$ cat config.mk
export PLATFORM = ihp-sg13g2
export DESIGN_NAME = name_record_packer
export DESIGN_NICKNAME = d
export VERILOG_FILES = /design/src/rtl/name_record_packer.sv
export SDC_FILE = /design/constraint.sdc
export NUM_CORES = 2
export LEC_CHECK = 0
export ABC_AREA = 1
export BUFFER_PORTS_ARGS = -buffer_cell sg13g2_buf_1
export CELL_PAD_IN_SITES_DETAIL_PLACEMENT = 2
export CELL_PAD_IN_SITES_GLOBAL_PLACEMENT = 2
export CORE_MARGIN = 22
export CORE_UTILIZATION = 47
export CTS_BUF_LIST = sg13g2_buf_8
export CTS_CLUSTER_SIZE = 7
export DETAILED_ROUTE_END_ITERATION = 8
export GPL_TIMING_DRIVEN = 0
export HOLD_SLACK_MARGIN = 0.05
export PLACE_DENSITY = 0.87
export SYNTH_ARGS = -nofsm -noshare
export SYNTH_HDL_FRONTEND = slang
export SYNTH_SLANG_ARGS = --single-unit
$ cat constraint.sdc
create_clock -name clk -period 2.9 [get_ports clk]
set_input_delay 0.435 -clock clk [delete_from_list [all_inputs] [get_ports clk]]
set_output_delay 0.435 -clock clk [all_outputs]
set_load 0.1 [all_outputs]
$ cat src/rtl/name_record_packer.sv
// name_record_packer: buffers one FASTQ read name and emits it as 160-bit
// count-prefixed words; optional trailer word via NAME_PACK_TRAILER_EN.
module name_record_packer #(
  parameter int CHAR_W    = 8,
  parameter int PAY_W     = 128,
  parameter int CNT_W     = 32,
  parameter int MAX_WORDS = 16,
  parameter int ADDR_W    = 4
) (
  input  logic                   clk,
  input  logic                   rst_n,
  input  logic [CHAR_W-1:0]      in_char,
  input  logic                   in_valid,
  input  logic                   in_last,
  output logic                   in_ready,
  output logic [PAY_W+CNT_W-1:0] out_word,
  output logic                   out_valid,
  input  logic                   out_ready,
  output logic                   out_first,
  output logic                   overflow
);

  localparam int CPW   = PAY_W / CHAR_W;
  localparam int IDX_W = $clog2(CPW);
  localparam int WC_W  = ADDR_W + 1;
  localparam int CH_W  = ADDR_W + IDX_W + 1;
`ifdef NAME_PACK_TRAILER_EN
  localparam logic [WC_W-1:0] TRL = WC_W'(1);
`else
  localparam logic [WC_W-1:0] TRL = '0;
`endif

  typedef enum logic {FILL, EMIT} state_t;

  state_t             state_q, state_d;
  logic [PAY_W-1:0]   buf_q [MAX_WORDS];
  logic [PAY_W-1:0]   buf_d [MAX_WORDS];
  logic [PAY_W-1:0]   pay_q, pay_d, pay_n;
  logic [IDX_W-1:0]   idx_q, idx_d;
  logic [WC_W-1:0]    wc_q, wc_d;
  logic [WC_W-1:0]    rd_q, rd_d;
  logic               ovf_done_q, ovf_done_d;
  logic [WC_W-1:0]    total, remain;
  logic [PAY_W-1:0]   payload;
  logic               full, acc;
`ifdef NAME_PACK_TRAILER_EN
  logic [CH_W-1:0]    chars_q, chars_d;
`endif

  always_comb begin
    state_d    = state_q;
    buf_d      = buf_q;
    pay_d      = pay_q;
    idx_d      = idx_q;
    wc_d       = wc_q;
    rd_d       = rd_q;
    ovf_done_d = ovf_done_q;
`ifdef NAME_PACK_TRAILER_EN
    chars_d    = chars_q;
`endif
    pay_n      = pay_q;
    payload    = '0;
    out_word   = '0;
    out_valid  = 1'b0;
    out_first  = 1'b0;
    in_ready   = (state_q == FILL);
    full       = (wc_q == WC_W'(MAX_WORDS));
    acc        = in_valid && in_ready;
    overflow   = acc && full && !in_last && !ovf_done_q;
    total      = wc_q + TRL;
    remain     = total - rd_q;
    unique case (state_q)
      FILL: begin
        if (acc) begin
          if (!full) begin
            pay_n = pay_q | ({{(PAY_W-CHAR_W){1'b0}}, in_char}
                             << (idx_q * CHAR_W));
`ifdef NAME_PACK_TRAILER_EN
            chars_d = chars_q + CH_W'(1);
`endif
            if (idx_q == IDX_W'(CPW-1) || in_last) begin
              buf_d[wc_q[ADDR_W-1:0]] = pay_n;
              wc_d  = wc_q + WC_W'(1);
              pay_d = '0;
              idx_d = '0;
            end else begin
              pay_d = pay_n;
              idx_d = idx_q + IDX_W'(1);
            end
          end
          if (overflow) ovf_done_d = 1'b1;
          if (in_last) begin
            state_d = EMIT;
            rd_d    = '0;
          end
        end
      end
      EMIT: begin
        out_valid = 1'b1;
        out_first = (rd_q == '0);
`ifdef NAME_PACK_TRAILER_EN
        // the slot past the last data word is the character-count trailer
        if (rd_q < wc_q) payload = buf_q[rd_q[ADDR_W-1:0]];
        else payload = {{(PAY_W-CH_W){1'b0}}, chars_q};
`else
        payload = buf_q[rd_q[ADDR_W-1:0]];
`endif
        out_word = {payload, {(CNT_W-WC_W){1'b0}}, remain};
        if (out_ready) begin
          if (remain == WC_W'(1)) begin
            state_d    = FILL;
            wc_d       = '0;
            rd_d       = '0;
            ovf_done_d = 1'b0;
`ifdef NAME_PACK_TRAILER_EN
            chars_d    = '0;
`endif
          end else begin
            rd_d = rd_q + WC_W'(1);
          end
        end
      end
    endcase
  end

  always_ff @(posedge clk or negedge rst_n) begin
    if (!rst_n) begin
      state_q    <= FILL;
      buf_q      <= '{default: '0};
      pay_q      <= '0;
      idx_q      <= '0;
      wc_q       <= '0;
      rd_q       <= '0;
      ovf_done_q <= 1'b0;
`ifdef NAME_PACK_TRAILER_EN
      chars_q    <= '0;
`endif
    end else begin
      state_q    <= state_d;
      buf_q      <= buf_d;
      pay_q      <= pay_d;
      idx_q      <= idx_d;
      wc_q       <= wc_d;
      rd_q       <= rd_d;
      ovf_done_q <= ovf_done_d;
`ifdef NAME_PACK_TRAILER_EN
      chars_q    <= chars_d;
`endif
    end
  end

endmodule
Word-level counts from Yosys, hierarchy flattened --
Index checks and enable logic that the tools add are counted.
Word-level totals: register bits 2192, latch bits 0, memory bits (writable) 0, memory bits (read-only) 0, input port bits 13, output and inout port bits 164, logic and storage cells 91, memories 0
Cells by class: $add $sub $neg 4, multiply operators 0, divide/modulo/power cells 0, magnitude comparators 3, equal/unequal tests 10, shift operators 1, multiplexer cells 32, bitwise operators 5, reductions and logical operators 14
Operator list (number):
- $bwmux 2048 | 1
- $bmux 128 s4 | 1
- $demux 128 s4 | 1
- $mux 128 | 4
- $mux 160 | 1
- $or 128x128->128 | 1
- $shl 8x7->128 | 1
- $mux 5 | 9
- $pmux 5 s2 | 2
- $add 5x1->5 const B | 2
- $ge 5x5->1 const B | 2
- $mux 1 | 10
- $not 4->5 | 2
- $ne 2x1->1 const B | 4
- $reduce_and 4->1 | 2
- $ne 2x2->1 const B | 3
- $reduce_and 3->1 | 2
- $eq 5x1->1 const B | 1
- $eq 5x5->1 const B | 1
- $logic_and 1x1->1 | 5
- $logic_not 5->1 | 1
- $lt 5x1->1 const B | 1
- $reduce_and 5->1 | 1
- $sub 5x5->5 | 1
- 7 further kinds | 10

Depth between registers and ports, before layout --
depth in word-level cells 8, depth in mapped cells 17, mapped depth without buffers 13

Least setup slack after synthesis --
OpenSTA, ideal clock, no wires.
path type reg-to-output, start register state_q, end output port out_first, arrival time 2.576 ns, required time 2.465 ns, slack -0.111 ns, stages on the path, launching flop included 8, path buffers 3, cell sequence dfrbpq_1 -> buf_2 -> inv_1 -> nor2_1 -> buf_2 -> inv_1 -> buf_1 -> nor4_1
On the way: longest elaborated chain between the ends 1
Ends and longest elaborated chain:
- start, declared | RTL line 35 | state_t state_q, state_d;
- start signal, assigned | RTL line 139 | state_q <= state_d;
- $mux 1 | RTL line 72 | unique case (state_q)
- end, declared | RTL line 19 | output logic out_first,
Every way passes these cells.

Worst setup path in the final report --
start register rd_q[1], end output port out_word[118]
On the way: longest elaborated chain between the ends 5
Ends and longest elaborated chain:
- start, declared | RTL line 41 | logic [WC_W-1:0] rd_q, rd_d;
- start signal, assigned | RTL line 144 | rd_q <= rd_d;
- $not 4->5 (implied by the code) | RTL line 106 | payload = buf_q[rd_q[ADDR_W-1:0]];
- $bmux 128 s4 | RTL line 106
- $mux 128 (implied by the code) (2 in series) | RTL line 106
- $mux 160 | RTL line 72
- end, declared | RTL line 16 | output logic [PAY_W+CNT_W-1:0] out_word,
Every way passes these cells. The select of a mux whose other input is x is not followed.

==> results.py <==
metrics = {
    "outcome": {
        "status": "finished, violations left",
        "violations": "max-fanout violations, negative setup slack",
    },
    "power": {
        "internal_power_uw": 68200,
        "pwr-share-clk_pct": 17.7,
        "pwr-share-comb_pct": 48.7,
        "pwr_density_cell_nw_per_um2": 497,
        "leakagePower_uw": 12.8,
        "p_seq_share_pct": 33.6,
        "sw_frac_of_total_pct": 42.4,
        "ir_worst_vdd_v": 0.0194,
        "power.switching_uw": 50200,
        "fin_total_pwr_uw": 118000,
    },
    "sta": {
        "fin_worst_skew_ns": 0.0545,
        "setup_violations": 92,
        "clock.fmax_mhz": 322,
        "drv_slew": 0,
        "hold_ws_ns": 0.272,
        "finalCriticalPeriod_ns": 3.10,
        "max_slew_margin_pct": 68.1,
        "rsz0062_at_grt": "yes",
        "hold_viol": 0,
        "setup_ws_ns": -0.202,
        "worst_pin_slew_ns": 0.801,
        "drv_fanout": 12,
        "post-route-period-util_pct": 107,
    },
    "route": {
        "vias": 132000,
        "drc_errors": 0,
        "avgViaCountPerCell": 9.29,
        "dr.pass1.iters": 6,
        "drt-metal2-wl_mm": 421,
        "wire_per_inst_um": 84.3,
        "highest_layer": "Metal5",
        "wl_metal3_mm": 457,
        "wl_mm": 1200,
        "drtIter0Drc": 22200,
        "final_antenna_net_count": 0,
        "dr_wl_metal4_mm": 278,
    },
    "worst_setup_path": {
        "ff2ff_setup_slack_ns": -0.16,
        "cpLargestDelayFamily": "buffers and inverters",
        "crit_path_max_incr_delay_ns": 0.54,
        "crit_chain": "buf_8 -> buf_16 -> buf_16 -> nor2_2 -> buf_8 -> inv_8 -> buf_16 -> buf_16 -> buf_16 -> buf_16 -> buf_16 -> a21oi_2 -> a22oi_1 -> nand4_1 -> nand2_2 -> buf_8",
        "path_class": "flop to output port",
        "cp.arrival_ns": 2.67,
        "cp-start-kind": "flop",
        "cp_max_fo": 5,
        "cpMaxStageDelayCell": "nand4_1",
        "endpoint_kind": "output port",
        "crit_buf_inv": 11,
        "required_ns": 2.47,
        "crit_top_cell": "buf_16",
    },
    "logic_synthesis": {
        "postSynthAreaPerCell_um2": 16.3,
        "yosysWarnings": 1,
        "synth_top_area_share_pct": 55.0,
        "netlist_area_um2": 195000,
        "synth_cell_type_count": 33,
        "yosys-top-cells-area": "dfrbpq_1, o21ai_1, nand2_1",
        "seq_area_frac_synth_pct": 55.0,
        "synth_cells": 12000,
        "yosysTopAreaCell": "dfrbpq_1",
        "ys_ff_latch": 2192,
    },
    "floorplanning": {
        "dieArea_um2": 474000,
        "die_x_um": 689,
        "fp.coreArea_um2": 414000,
        "tap_cells": 0,
        "start_util_pct": 47.2,
        "rows": 170,
        "num_io_pins": 177,
        "die_h_um": 689,
    },
    "hold_path": {
        "hp-class": "input port to flop",
    },
    "cts": {
        "cts_max_level": 6,
        "clkLatencyLatePin_ns": 0.61,
        "cts_root_buf": "buf_8",
        "clock_path_buffers": 4,
        "cts_tree": "built",
        "clk_pin_slew_ns": 0.04,
        "cts_buffers": 395,
        "clock_sinks": 2192,
    },
    "global_routing": {
        "grt_pass1_vias": 112000,
        "track_usage_pct": 28.7,
        "antenna_found_initial": 16,
        "grt_first_pass_wirelength_mm": 1400,
        "grt_max_degree": 17,
        "grt.overflow.total": 0,
    },
    "placed_design": {
        "dp_slack_ns": -1.71,
        "port_buffers": 142,
        "place_area_um2": 206000,
        "gp_congestion": 0.640,
        "hpwl_mm": 765,
    },
    "final_layout": {
        "finish.utilization_pct": 57.5,
        "drive_gt1_share_pct": 17.7,
        "final_common_cell": "nand2_1",
        "fillCellCount": 23500,
        "final_area_um2": 238000,
        "final_cell_mix": "nand2_1, dfrbpq_1, o21ai_1",
        "fin_nets": 14200,
        "syn2layout_area_growth_pct": 21.9,
    },
    "job": {
        "maxCapViolCount": 0,
    },
}
## state kept, by name, summed over array words and instances (netlist names)
name and cells:
ovf_done_q 1, wc_q 5, state_q 1, buf_q 2048, idx_q 4, rd_q 5
pay_q 128
## power groups by stage
stage                     clock [µW]  combinational [µW]  sequential [µW]
after floorplan                    0               16100            40000
after global placement             0               32600            43400
after detailed placement           0               37000            40000
after CTS                      18500               48600            39700
after global routing           20800               56500            39800
final                          20900               57600            39800
## through the flow
stage | cells | setup TNS [ns]
4_1_cts | 14000 | -18.41
3_5_place_dp | 13400 | -235.49
5_1_grt | 14100 | -33.09
2_1_floorplan | 12000 | 0
3_3_place_gp | 12200 | -
6_report | 14200 | -5.11
## kinds of logic (layout without fill, tap and decap cells)
kind of cell,after synthesis,in the layout,share of synthesized area (%)
AOI/OAI and AO/OA,3060,3060,14.5
muxes,616,616,5.72
other,1,56,0.00372
buffers and inverters,2755,4863,11.5
DFF,2192,2192,55.0
xor gates and xnor gates,3,3,0.0223
and+or+nand+nor,3383,3383,13.3
## cell usage after synthesis (all sizes together)
library cell	instances
dfrbpq	2192
xnor2	1
and2	4
a22oi	265
buf	1156
a21o	6
o21ai	2129
a21oi	654
nand2b	74
xor2	2
nand4	14
mux2	616
nor4	4
nor2	181
inv	1599
nand3	564
nand2	2499
nor3	24
a221oi	6
tielo	1
nor2b	17
and3	2
## final cells by class
class                   count  area, µm²  area share, %
tie cells                  27        196         0.0823
flip-flops and latches   2192     107000           45.1
clock buffers             401       9460           3.97
clock inverters             2       16.3        0.00686
multi-input cells        7062      66900           28.1
repair buffers           1721      25900           10.9
diodes                     29        158         0.0663
inverters                1599       8850           3.72
plain buffers            1140      19000           8.00
## worst reg2reg max path: stages, from the launching register on
cell      delay [ns]
dfrbpq_1        0.21
buf_8           0.09
inv_2           0.03
buf_8           0.07
buf_1           0.16
nor2_2          0.11
buf_8           0.11
a21oi_2         0.06
buf_4           0.14
nor2_2          0.08
buf_8           0.11
nand3_1         0.12
buf_2           0.17
nor2b_1         0.15
buf_4           0.21
buf_4           0.18
buf_1           0.46
nand2_1         0.26
o21ai_1         0.14
## final timing paths
kind	start	end	depth (start not counted)
worst max-delay path	rd_q[1]	out_word[118]	16
worst min-delay path	in_char[2]	pay_q[58]	4
worst min register to register	buf_q[1755]	buf_q[1755]	2
worst max register to register	idx_q[2]	buf_q[765]	18
max in group asynchronous	rst_n	buf_q[1844]	8
min in group asynchronous	rst_n	buf_q[1002]	3
## routing by layer
| metal | track usage (%) | vias to the layer above |
|---|---|---|
| Metal1 | - | 44800 |
| Metal2 | 59.1 | 65000 |
| Metal3 | 43.2 | 18700 |
| Metal4 | 14.3 | 3127 |
| Metal5 | 0.933 | - |
## what timing repair did
item                       in CTS  in global routing
hold endpoints to repair        1                  0
hold buffers                    1                  0
cloned                          0                  0
setup endpoints to repair     475               1162
gates resized for setup      2106                771
setup buffers                 185                161
pin swaps                     301                371
Note: power is estimated with default switching activity, not from simulation.
